==> src/rtl/uart_rx_frame_ctrl.sv <==
// uart_rx_frame_ctrl: assembles UART bytes into frames of the form
//   HEADER | CMD | LEN | LEN payload bytes | CHK
// The 8-bit wrapping sum covers CMD, LEN and the payload. A verified frame
// is held, with its payload readable through RD_ADDR/RD_DATA, until the
// host acknowledges it.
// Optional feature macro: UART_RX_TIMEOUT_EN. When it is defined, an
// inter-byte timeout aborts a frame that has stalled.
module uart_rx_frame_ctrl #(
    parameter int          MAX_LEN     = 16,
    parameter logic [7:0]  HEADER      = 8'hA5,
    parameter int          TIMEOUT_CYC = 100_000,
    localparam int         AW          = (MAX_LEN > 1) ? $clog2(MAX_LEN) : 1
) (
    input  logic          clk_i,
    input  logic          rst_ni,
    input  logic [7:0]    rdata_i,
    input  logic          valid_i,
    output logic          pkt_ready_o,
    output logic [7:0]    pkt_cmd_o,
    output logic [7:0]    pkt_len_o,
    input  logic [AW-1:0] rd_addr_i,
    output logic [7:0]    rd_data_o,
    input  logic          pkt_ack_i,
    output logic          err_cksum_o,
    output logic          err_len_o,
    output logic          err_drop_o,
    output logic          err_timeout_o,
    output logic          busy_o
);

    // Catch out-of-range configurations at elaboration time.
    if (MAX_LEN < 1 || MAX_LEN > 255) begin : g_bad_max_len
        $error("MAX_LEN must be within 1..255");
    end
    if (TIMEOUT_CYC < 2) begin : g_bad_timeout
        $error("TIMEOUT_CYC must be at least 2");
    end

    typedef enum logic [2:0] {
        S_IDLE, S_CMD, S_LEN, S_DATA, S_CHK, S_HOLD
    } state_e;

    state_e     state_q, state_d;
    logic [7:0] cmd_q, cmd_d;
    logic [7:0] len_q, len_d;
    logic [7:0] sum_q, sum_d;
    logic [7:0] idx_q, idx_d;
    logic       mem_we;
    logic       e_cksum_d, e_len_d, e_drop_d;
    logic       e_cksum_q, e_len_q, e_drop_q;
    logic [7:0] rd_data_q;
    logic       tmo_hit;

    logic [7:0] mem_q [MAX_LEN];

`ifdef UART_RX_TIMEOUT_EN
    logic [31:0] tmr_q;
    logic        e_tmo_q;
    logic        tmr_run;

    // Only the states in the middle of a frame are timed.
    assign tmr_run = (state_q == S_CMD) || (state_q == S_LEN) ||
                     (state_q == S_DATA) || (state_q == S_CHK);
    // An arriving byte takes priority over a timeout in the same cycle.
    assign tmo_hit = tmr_run && !valid_i && (tmr_q == 32'(TIMEOUT_CYC - 1));

    // Inter-byte timer: cleared by every byte and idle outside the frame body.
    always_ff @(posedge clk_i or negedge rst_ni) begin
        if (!rst_ni) begin
            tmr_q <= '0;
        end else if (valid_i || !tmr_run || tmo_hit) begin
            tmr_q <= '0;
        end else begin
            tmr_q <= tmr_q + 32'd1;
        end
    end

    // Timeout pulse register.
    always_ff @(posedge clk_i or negedge rst_ni) begin
        if (!rst_ni) e_tmo_q <= 1'b0;
        else         e_tmo_q <= tmo_hit;
    end

    assign err_timeout_o = e_tmo_q;
`else
    assign tmo_hit       = 1'b0;
    assign err_timeout_o = 1'b0;
`endif

    // Next state: frame parsing driven by accepted bytes, plus host release.
    always_comb begin
        state_d   = state_q;
        cmd_d     = cmd_q;
        len_d     = len_q;
        sum_d     = sum_q;
        idx_d     = idx_q;
        mem_we    = 1'b0;
        e_cksum_d = 1'b0;
        e_len_d   = 1'b0;
        e_drop_d  = 1'b0;

        if (state_q == S_HOLD && pkt_ack_i) state_d = S_IDLE;

        if (valid_i) begin
            unique case (state_q)
                S_IDLE: if (rdata_i == HEADER) state_d = S_CMD;
                S_CMD: begin
                    cmd_d   = rdata_i;
                    sum_d   = rdata_i;
                    state_d = S_LEN;
                end
                S_LEN: begin
                    len_d = rdata_i;
                    sum_d = sum_q + rdata_i;
                    idx_d = 8'd0;
                    if (rdata_i > 8'(MAX_LEN)) begin
                        e_len_d = 1'b1;
                        state_d = S_IDLE;
                    end else if (rdata_i == 8'd0) begin
                        state_d = S_CHK;
                    end else begin
                        state_d = S_DATA;
                    end
                end
                S_DATA: begin
                    mem_we = 1'b1;
                    sum_d  = sum_q + rdata_i;
                    idx_d  = idx_q + 8'd1;
                    if (idx_q == len_q - 8'd1) state_d = S_CHK;
                end
                S_CHK: begin
                    if (rdata_i == sum_q) begin
                        state_d = S_HOLD;
                    end else begin
                        e_cksum_d = 1'b1;
                        state_d   = S_IDLE;
                    end
                end
                // The held frame is write-protected; the byte is lost.
                S_HOLD: e_drop_d = 1'b1;
                default: state_d = S_IDLE;
            endcase
        end else if (tmo_hit) begin
            state_d = S_IDLE;
        end
    end

    // Control and frame-header registers.
    always_ff @(posedge clk_i or negedge rst_ni) begin
        if (!rst_ni) begin
            state_q   <= S_IDLE;
            cmd_q     <= '0;
            len_q     <= '0;
            sum_q     <= '0;
            idx_q     <= '0;
            e_cksum_q <= 1'b0;
            e_len_q   <= 1'b0;
            e_drop_q  <= 1'b0;
        end else begin
            state_q   <= state_d;
            cmd_q     <= cmd_d;
            len_q     <= len_d;
            sum_q     <= sum_d;
            idx_q     <= idx_d;
            e_cksum_q <= e_cksum_d;
            e_len_q   <= e_len_d;
            e_drop_q  <= e_drop_d;
        end
    end

    // Payload buffer write; contents are not reset.
    always_ff @(posedge clk_i) begin
        if (mem_we) mem_q[idx_q[AW-1:0]] <= rdata_i;
    end

    // Registered payload read, active in every state.
    always_ff @(posedge clk_i or negedge rst_ni) begin
        if (!rst_ni)                      rd_data_q <= '0;
        else if (32'(rd_addr_i) < MAX_LEN) rd_data_q <= mem_q[rd_addr_i];
        else                              rd_data_q <= '0;
    end

    assign pkt_ready_o = (state_q == S_HOLD);
    assign busy_o      = (state_q != S_IDLE);
    assign pkt_cmd_o   = cmd_q;
    assign pkt_len_o   = len_q;
    assign rd_data_o   = rd_data_q;
    assign err_cksum_o = e_cksum_q;
    assign err_len_o   = e_len_q;
    assign err_drop_o  = e_drop_q;

endmodule

==> config.mk <==
export PLATFORM = asap7
export DESIGN_NAME = uart_rx_frame_ctrl
export DESIGN_NICKNAME = d
export VERILOG_FILES = /design/src/rtl/uart_rx_frame_ctrl.sv
export SDC_FILE = /design/constraint.sdc
export NUM_CORES = 1
export LEC_CHECK = 0
export CAP_MARGIN = 0
export CORE_MARGIN = 1
export CORE_UTILIZATION = 60
export CORNER = TC
export CTS_CLUSTER_SIZE = 20
export DETAILED_ROUTE_END_ITERATION = 8
export DONT_BUFFER_PORTS = 1
export PLACE_DENSITY = 0.78
export SLEW_MARGIN = 0
export SYNTH_ARGS = -nofsm -noshare
export SYNTH_HDL_FRONTEND = slang
export SYNTH_SLANG_ARGS = --single-unit
==> constraint.sdc <==
# times in ps, capacitances in fF
create_clock -name clk_i -period 1270 [get_ports clk_i]
set_input_delay 254 -clock clk_i [delete_from_list [all_inputs] [get_ports clk_i]]
set_output_delay 254 -clock clk_i [all_outputs]
set_load 0.5 [all_outputs]
Word level (Yosys, flattened, before mapping):

Memory sizes are Yosys's and may differ from the RTL's. A register that Yosys moved wholly into a read port is not among the register bits.
Cells that the tools add are included.

* add/subtract/negate cells: 3
* eq/ne operators: 8
* multiplexer cells: 22
* magnitude comparators: 1
* reduce and logical (&&, ||, !) cells: 12

Operator list (number)
* 8-bit one-hot mux with 2 select lines: 2
* 3-bit 2-to-1 mux: 7
* 3-bit one-hot mux with 6 select lines: 1
* 8-bit equality test: 2
* 1-bit 2-to-1 mux: 12
* 8-bit by 1-bit adder with 8-bit output (second input constant): 1
* 8-bit adder: 1
* 8-bit equality test (second input constant): 1
* 8-bit by 5-bit > comparator with 1-bit output (second input constant): 1
* 8-bit logical NOT: 1
* 2-bit AND reduction: 4
* 8-bit by 1-bit subtractor with 8-bit output (second input constant): 1
* 3-bit by 2-bit equality test with 1-bit output (second input constant): 2
* 3-bit equality test (second input constant): 2
* 2-bit nonzero test: 2
* 3-bit by 1-bit equality test with 1-bit output (second input constant): 1
* 3-bit logical NOT: 1
* 3-bit nonzero test: 1
* 2-bit OR reduction: 1
* 1-bit logical AND: 1
* 1-bit logical NOT: 1

* output and inout bits: 30
* bits in writable memories: 128
* word-level logic and storage cells: 55
* register bits after elaboration: 38
* memories: 1
* input port bits: 16

Memory list
* mem_q: words 16, bits a word 8, read ports 1, clocked after Yosys merged registers in 1, wr ports 1, line 54 `logic [7:0] mem_q [MAX_LEN];`

Longest topological paths before layout:

Gate-level depths: netlist (run 1).

* word-level depth: 6
* depth in mapped cells: 13

Worst setup path before layout (run 1):

OpenSTA, ideal clock, no wires.

* path kind: input -> register
* from: input rdata_i[0]
* to: register sum_q[6]
* library setup time: 27.2 ps
* stages on the path: 13
* arrival time: 573.9 ps
* slack: 668.9 ps
* cell sequence: BUFx2 > AND2x2 > FAx1 > INVx1 > MAJx2 > MAJx2 > FAx1 > INVx1 > FAx1 > INVx1 > OR3x1 > OA211x2 > OAI22x1

* cells in the longest elaborated chain, start to end: 2

RTL lines
* start: declaration: line 16 `input logic [7:0] rdata_i,`
* 8-bit adder: line 114, 127
* 8-bit one-hot mux with 2 select lines: line 105 `unique case (state_q)`
* end signal: assignment: line 163 `sum_q <= sum_d;`
* end: declaration: line 46 `logic [7:0] sum_q, sum_d;`

Every way passes these cells.
A chain may end at the register's enable or synchronous reset.

Worst setup path in the final report (run 1):

* from: register state_q[0]
* to: output pkt_ready_o

* cells in the longest elaborated chain, start to end: 1

RTL lines
* start: declaration: line 43 `state_e state_q, state_d;`
* start signal: assignment: line 160 `state_q <= state_d;`
* 3-bit equality test: line 183 `assign pkt_ready_o = (state_q == S_HOLD);`
* end: declaration: line 18 `output logic pkt_ready_o,`

Every way passes these cells.

==> flow_summary.yaml, run 1 <==
routing:
  postRouteAntennaNets: 0
  firstDrtPassIters: 4
  wirelength_mm: 2.44
  drt-initial-drc-count: 199
  wl_m3_mm: 1.23
  routed.top_layer: "M5"
  vias_per_cell: 7.70
  wl_m4_um: 268
  wl_per_cell_um: 2.17
  m2_length_um: 918
  via_count: 8680
  drc: 0
timing:
  finalCriticalPeriod_ps: 523
  hold_viol: 0
  rsz0062_at_grt: "false"
  fin_tns_setup_ps: 0
  fin_crit_sh: 0.412
  fmax_mhz: 1910
  fin_skew_ps: 5.59
  finalSetupViolations: 0
  worstMarginPinSlew_ps: 218
  slew_viol_final: 0
  max-slew-margin-rel: 0.317
logic_synthesis:
  syn_area_per_cell_um2: 0.127
  synth.top_cells.by_area: "DFFHQNx1 (29%), DFFASRHQNx1 (13%), AO21x1 (9.8%)"
  synth_cell_types: 40
  synthArstFlopShare: 0.264
  syn_inst: 1021
  yosysTopAreaCellShare: 0.287
  yosys.area.top_type: "DFFHQNx1"
  ys_seq_elements: 174
  synth_ff_type: "DFFHQNx1"
  syn_area_um2: 130
  ys_seq_area_frac: 0.421
  yosys_warnings: 1
global_route:
  grt_pass1_vias: 7624
  grt_max_degree: 103
  grt_pass1_wl_mm: 3.85
  grt-ovfl-total: 0
  grt_usage: 0.106
finish:
  nNetsFinal: 1027
  area_growth_pct: 4.07
  drive_gt1_frac: 0.216
  final_area_um2: 135
  layout.cells.non_filler: 1128
  n_antenna_cell: 0
  fillerInstances: 1136
  multi_input_area_um2: 63.7
  regArea_um2: 54.8
floorplanning:
  die_area_um2: 280
  row_count: 54
  die_h_um: 16.7
  start_util: 0.607
  core_um2: 214
  io_pins: 46
  die_w_um: 16.7
clocking:
  cts_hold_buf: 0
  postCtsResizedCells: 0
  path_clk_slew_ps: 17
  cts_root_buf: "BUFx4"
  cts_sinks: 174
  post-cts-setup-buffer-count: 0
  clockBufferDepth: 2
  cts_tree: "done"
  htree_levels: 4
  cts_buffers: 17
  clk_latency_ps: 84
status:
  outcome: "completed"
placement:
  dpl-instance-area_um2: 129
  place_congestion: 0.550
  hpwlAfterDp_mm: 1.52
  io_buffers: 0
  placed_cells: 1096
pwr:
  switching_share: 0.284
  p_leak_nw: 110
  clockPowerShare: 0.261
  intPower_uw: 446
  powerDensity_mw_per_mm2: 4600
  peakVddDrop_uv: 1310
  seqPwrFrac: 0.452
  switchingPower_uw: 177
  p_comb_frac: 0.287
worst_hold_path:
  hp-start: "mem_q[8][6]"
  hold_path_class: "flop to flop"
critical_path:
  cp_slowest_cell: "DFFASRHQNx1"
  required_ps: 1016
  critical-path-max-stage-delay_ps: 97
  critical_path_class: "flop to output pin"
  cp.arrival_ps: 269
  worstSetupStartpointType: "flop"
  worstPathMaxFanout: 11
  rr_startpoint: "sum_q[0]"
  crit_start: "state_q[0]"
  regToRegSetupSlack_ps: 862
  crit_chain: "INVx1 > AND3x1"
  worstSetupEndpointType: "output pin"
job:
  drv_cap: 0
power groups by stage:
stage | Sequential, mW | Clock, mW | Combinational (mW)
after floorplan | 0.278 | 0 | 0.179
after global placement | 0.286 | 0 | 0.176
after detailed placement | 0.287 | 0 | 0.178
after CTS | 0.282 | 0.163 | 0.179
after global routing | 0.284 | 0.167 | 0.188
final | 0.281 | 0.162 | 0.179
cell usage in the layout (no fill, tap or decap), types with 2 or more instances in the layout:
cell         instances
NOR2x1              64
AND2x2              30
AND3x1              62
XOR2x2               6
TIEHIx1             46
OAI21x1             12
FAx1                 4
BUFx4f               2
NAND2x1            112
AND4x1               9
MAJx2                4
BUFx2                2
OR4x1                5
NOR3x1               4
OR3x1               30
BUFx24               4
DFFASRHQNx1         46
OR5x1                3
INVx1              118
OA21x2              50
OR2x2               10
AO21x1             146
OR4x2                2
DFFHQNx1           128
XNOR2x2             16
INVx3                2
OA211x2             65
OAI22x1              2
AOI22x1              3
BUFx10              19
worst paths after layout:
check,endpoint,depth (start not counted)
worst max-delay path,pkt_ready_o,2
max in group asynchronous,idx_q[5],0
min in group asynchronous,rd_data_o[5],0
worst max register to register,sum_q[6],13
worst min-delay path,mem_q[8][6],2
worst min register to register,mem_q[8][6],2
cell usage after synthesis (3+ instances only):
library cell  number
OR4x1              5
NOR2x1            64
OR2x2             10
NOR3x1             4
XNOR2x2           16
DFFASRHQNx1       46
OAI21x1           12
MAJx2              4
INVx1            117
AO21x1           146
OR3x1             30
AND2x2            30
OA211x2           65
FAx1               4
DFFHQNx1         128
AND4x1             9
XOR2x2             6
BUFx3             15
NAND2x1          112
AOI22x1            3
AND3x1            62
OA21x2            50
OR5x1              3
BUFx2             61
sequential cells by signal, indices dropped and copies added, names as in the netlist:
name / flops
rd_data_o: 8
state_q: 3
err_cksum_o: 1
pkt_cmd_o: 8
idx_q: 8
pkt_len_o: 8
sum_q: 8
mem_q: 128
err_len_o: 1
err_drop_o: 1
layer usage:
layer,vias up,track usage
M1,3304,-
M2,4785,0.253
M3,557,0.220
M4,34,0.0254
M5,0,0.0165
M6,0,0
M7,-,0
layout make-up:
cell class | count | area share
Timing Repair Buffer | 1 | 0.000647
Tie cell | 47 | 0.0152
Tap cell | 108 | 0.0233
Multi-Input combinational cell | 649 | 0.471
Clock inverter | 4 | 0.00216
Sequential cell | 174 | 0.405
Inverter | 117 | 0.0378
Clock buffer | 28 | 0.0452
stage by stage:
step | util | hold slack, ps | total power [mW] | setup slack, ps
floorplan | - | 63.6 | 0.458 | 669
global placement | 0.602 | 64.8 | 0.462 | 689
detailed placement | 0.602 | 64.8 | 0.465 | 687
CTS | 0.632 | 65.3 | 0.623 | 748
global route | 0.632 | 66.5 | 0.640 | 736
finish | 0.632 | 65.3 | 0.623 | 747
cell families after synthesis:
kind of cell,count (synthesis),synth area share
flip-flops,174,0.421
buffers and inverters,196,0.0879
other,2,0.000673
adder cells (fa/ha/maj),8,0.0103
AND/OR/NAND/NOR,333,0.230
AO/OA/AOI/OAI,286,0.223
XOR/XNOR,22,0.0271
worst max-delay path: cells and delay by family (launching register included):
family | cells | cell delay [ps]
buffers and inverters | 1 | 46
AND/OR/NAND/NOR | 1 | 39
flip-flops | 1 | 97
Power figures use the tool's default switching activity.
==> run 2, diff against run 1 <==
- CORE_UTILIZATION: 60 -> 57
- clock period: 1270 -> 420 ps (I/O delays scaled with it)
==> run 2 against run 1 <==
  * Final area is 1.4% higher
  * Critical path depth is 11 higher
  * Largest cell class unchanged
  * Clock power grew to 3.2 times the previous value
  * Die area rose by 4.6%
  * Sequential power grew to 3.0 times the previous value
  * Wire length down 0.90%
  * First-iteration DRC count decreased by 0.50%
  * Via count down 2.3%
  * Combinational power rose to 3.1 times the previous value
  * Count of clock-buffer cells in the layout shrank 2
  * Core utilization fell by 1.8 points
  * Clock skew rose by 0.32 ps
==> flow_summary.yaml, run 2 (synthesized netlist as in run 1, its figures left out) <==
floorplanning:
  row_count: 55
  die_area_um2: 292
  die_w_um: 17.1
  die_h_um: 17.1
  io_pins: 46
  start_util: 0.581
  core_um2: 224
job:
  drv_cap: 0
timing:
  rsz0062_at_grt: "false"
  fmax_mhz: 2590
  fin_crit_sh: 0.921
  worstMarginPinSlew_ps: 208
  finalSetupViolations: 0
  fin_hold_ws_ps: 4.65
  fin_tns_setup_ps: 0
  hold_viol: 0
  slew_viol_final: 0
  finalCriticalPeriod_ps: 387
  fin_skew_ps: 5.92
  worst_slack_ps: 33.3
  max-slew-margin-rel: 0.351
placement:
  io_buffers: 0
  hpwlAfterDp_mm: 1.56
  place_congestion: 0.538
  place_ws_ps: 19.3
critical_path:
  worstPathMaxFanout: 3
  cp.arrival_ps: 453
  critical_path_class: "flop to flop"
  worstSetupStartpointType: "flop"
  worstSetupEndpointType: "flop"
  required_ps: 487
pwr:
  switching_share: 0.286
  intPower_mw: 1.38
  switchingPower_uw: 552
  seqPwrFrac: 0.438
  powerDensity_mw_per_mm2: 14100
  clockPowerShare: 0.273
  p_leak_nw: 113
  peakVddDrop_uv: 5080
  p_comb_frac: 0.289
clocking:
  path_clk_slew_ps: 18
  cts_buffers: 17
  cts_sinks: 174
  htree_levels: 4
  cts_root_buf: "BUFx4"
  clk_latency_ps: 86
  post-cts-setup-buffer-count: 0
  clockBufferDepth: 2
  cts_tree: "done"
routing:
  vias_per_cell: 7.42
  wl_m4_um: 259
  drc: 0
  m2_length_um: 922
  wl_m3_mm: 1.21
  via_count: 8477
  wirelength_mm: 2.42
  wl_per_cell_um: 2.12
  drt-initial-drc-count: 198
  postRouteAntennaNets: 0
  firstDrtPassIters: 4
finish:
  fillerInstances: 1156
  drive_gt1_frac: 0.227
  final_common_cell: "AO21x1"
  multi_input_area_um2: 63.8
  largest_register_ffs: 128
  n_antenna_cell: 0
  final_cell_mix: "AO21x1 (146), DFFHQNx1 (128), INVx1 (117), NAND2x1 (112), OA211x2 (65)"
  area_growth_pct: 5.55
  regArea_um2: 54.8
  nNetsFinal: 1040
  fin_util: 0.613
global_route:
  grt-ovfl-total: 0
  grt_pass1_vias: 7566
  grt_usage: 0.0991
  grt_max_degree: 103
  grt_pass1_wl_mm: 3.82
worst_hold_path:
  hold_path_class: "input pin to flop"
status:
  outcome: "completed"
-- run 2: worst paths after layout --
kind                        startpoint            to  slack (ps)  depth (start not counted)
max in group asynchronous       rst_ni  rd_data_o[1]         334                          1
hold reg to reg            mem_q[0][0]   mem_q[0][0]          65                          2
hold / removal              rdata_i[7]  mem_q[10][7]           5                          1
setup / recovery              sum_q[0]      sum_q[6]          33                         13
setup reg to reg              sum_q[0]      sum_q[6]          33                         13
min in group asynchronous       rst_ni      sum_q[7]          35                          1
-- run 2: layer usage --
metal / global-route usage / part of all wire
M7: 0 / 0
M5: 0.0165 / 0.013
M3: 0.202 / 0.50
M4: 0.0283 / 0.11
M2: 0.236 / 0.38
M6: 0 / 0
-- run 2: through the flow --
step / area, µm² / power, mW / cells
after floorplan: 132 / 1.39 / 1066
after global placement: 130 / 1.40 / 1106
after detailed placement: 130 / 1.41 / 1106
after CTS: 137 / 1.93 / 1140
after global routing: 137 / 1.98 / 1143
final: 137 / 1.93 / 1143
-- run 2: worst max-delay path, cell delays in order, from the launching register on --
cell	delay (ps)
DFFASRHQNx1	60
INVx1	13
AND2x4	20
FAx1	21
INVx1	23
MAJx2	33
MAJx2	28
FAx1	22
INVx1	20
FAx1	35
INVx1	14
OR3x1	27
OA211x2	37
OAI22x1	13
-- run 2: area by class of cell --
cell class              instances  share of cell area
clock buffers                  26              0.0462
clock inverters                 6             0.00542
well taps                     110              0.0234
repair buffers                 14             0.00882
flip-flops and latches        174               0.399
multi-input cells             649               0.465
inverters                     117              0.0373
tie cells                      47              0.0150
-- run 2: power groups by stage --
stage	Sequential [mW]	Combinational [mW]	Clock, mW
after global placement	0.861	0.544	0
after global routing	0.854	0.584	0.543
after floorplan	0.842	0.544	0
after CTS	0.847	0.556	0.528
final	0.846	0.557	0.526
after detailed placement	0.862	0.550	0
-- run 2: what timing repair did --
| item | CTS | global route |
|---|---|---|
| gates resized for setup | 0 | 0 |
| hold endpoints to repair | 47 | 4 |
| hold buffers | 2 | 3 |
==> run 3, diff against run 2 <==
- RECOVER_POWER: not set -> 100
==> run 3 against run 2 <==
  * Flip-flop and latch count stayed put
  * Sequential power hardly changed
  * Hold slack lost 0.21 ps
  * Via count up 0.92%
  * Largest power group unchanged
  * Clock power is essentially flat
  * Setup slack about the same
  * Wire length rose by 0.25%
  * Register-to-register slack is essentially flat
  * Core utilization down 0.085 points
  * Final area decreased by 0.14%
  * Non-clock buffer count stayed put
  * Global-route usage stayed put
==> flow_summary.yaml, run 3 (synthesized netlist as in run 1, its figures left out) <==
worst_hold_path:
  hp-start: "rdata_i[7]"
  hold_path_class: "input pin to flop"
clocking:
  cts_hold_buf: 2
  path_clk_slew_ps: 18
  post-cts-setup-buffer-count: 0
  cts_tree: "done"
  clk_latency_ps: 87
  clockBufferDepth: 2
  cts_sinks: 174
  htree_levels: 4
  postCtsResizedCells: 0
  cts_buffers: 17
  cts_root_buf: "BUFx4"
finish:
  layout.cells.non_filler: 1143
  nNetsFinal: 1040
  largest_register_ffs: 128
  drive_gt1_frac: 0.226
  fin_util: 0.613
  final_area_um2: 137
  area_growth_pct: 5.40
  final_cell_mix: "AO21x1 (146), DFFHQNx1 (128), INVx1 (117), NAND2x1 (112), OA211x2 (65)"
  final_common_cell: "AO21x1"
  n_antenna_cell: 0
pwr:
  p_total_mw: 1.93
  peakVddDrop_uv: 5080
  powerDensity_mw_per_mm2: 14100
  p_leak_nw: 112
timing:
  rsz0062_at_grt: "false"
  fin_skew_ps: 6.32
  finalCriticalPeriod_ps: 387
  finalSetupViolations: 0
  fmax_mhz: 2590
  worst_slack_ps: 33.2
  fin_hold_ws_ps: 4.44
  slew_viol_final: 0
  fin_crit_sh: 0.921
  fin_tns_setup_ps: 0
  max-slew-margin-rel: 0.345
  hold_viol: 0
  worstMarginPinSlew_ps: 209
floorplanning:
  die_h_um: 17.1
  die_w_um: 17.1
  io_pins: 46
  core_um2: 224
  die_area_um2: 292
  row_count: 55
  start_util: 0.581
critical_path:
  worstSetupEndpointType: "flop"
  critical-path-max-stage-delay_ps: 60
  cp_top_family: "adder cells"
  crit_chain: "INVx1 > AND2x4 > FAx1 > INVx1 > MAJx2 > MAJx2 > FAx1 > INVx1 > FAx1 > INVx1 > OR3x1 > OA211x2 > OAI22x1"
  required_ps: 487
  cp.depth: 13
  path_buf_inv: 4
  crit_end: "sum_q[6]"
  worstSetupStartpointType: "flop"
  reg2reg_to: "sum_q[6]"
  crit_start: "sum_q[0]"
  rr_startpoint: "sum_q[0]"
  cp.arrival_ps: 454
  r2r_cells: 13
  worstPathMaxFanout: 3
  critical_path_class: "flop to flop"
  cp_slowest_cell: "DFFASRHQNx1"
  cp_common_cell: "INVx1"
  regToRegSetupSlack_ps: 33
routing:
  postRouteAntennaNets: 0
  vias_per_cell: 7.48
  wirelength_mm: 2.43
  wl_per_cell_um: 2.12
  firstDrtPassIters: 4
  drt-initial-drc-count: 183
  drc: 0
  via_count: 8555
placement:
  place_congestion: 0.538
  place_ws_ps: 19.3
  hpwlAfterDp_mm: 1.56
  io_buffers: 0
  placed_cells: 1106
  dpl-instance-area_um2: 130
global_route:
  grt_pass1_wl_mm: 3.82
  grt-ovfl-total: 0
  grt_usage: 0.0991
  grt_max_degree: 103
  grt_pass1_vias: 7566
job:
  drv_cap: 0
status:
  outcome: "completed"
-- run 3: routing by layer --
layer / track usage / vias up / routed length [µm]
M1: - / 3330 / -
M2: 0.236 / 4692 / 925
M3: 0.202 / 488 / 1210
M4: 0.0283 / 43 / 255
M5: 0.0165 / 2 / 31
M6: 0 / 0 / 0
M7: 0 / - / 0
-- run 3: cell type report --
class,count,area [µm²]
clock buffer,26,6.34
clock inverter,6,0.744
fill,1160,86.7
inverter,117,5.12
multi-input combinational,649,63.7
sequential,174,54.8
tap,110,3.21
tie,47,2.06
timing repair buffer,14,1.09
-- run 3: worst min-delay path by stage --
stage,to,depth (start not counted)
3_5_place_dp,sum_q[7],0
2_1_floorplan,err_cksum_o,0
5_1_grt,sum_q[6],2
3_3_place_gp,sum_q[7],0
4_1_cts,rd_data_o[6],1
6_report,mem_q[10][7],1
-- run 3: power breakdown --
group / internal [mW] / total, mW / switching (mW) / leakage [nW]
clock: 0.330 / 0.526 / 0.196 / 10.4
combinational: 0.312 / 0.556 / 0.244 / 66.2
sequential: 0.734 / 0.846 / 0.111 / 35.7
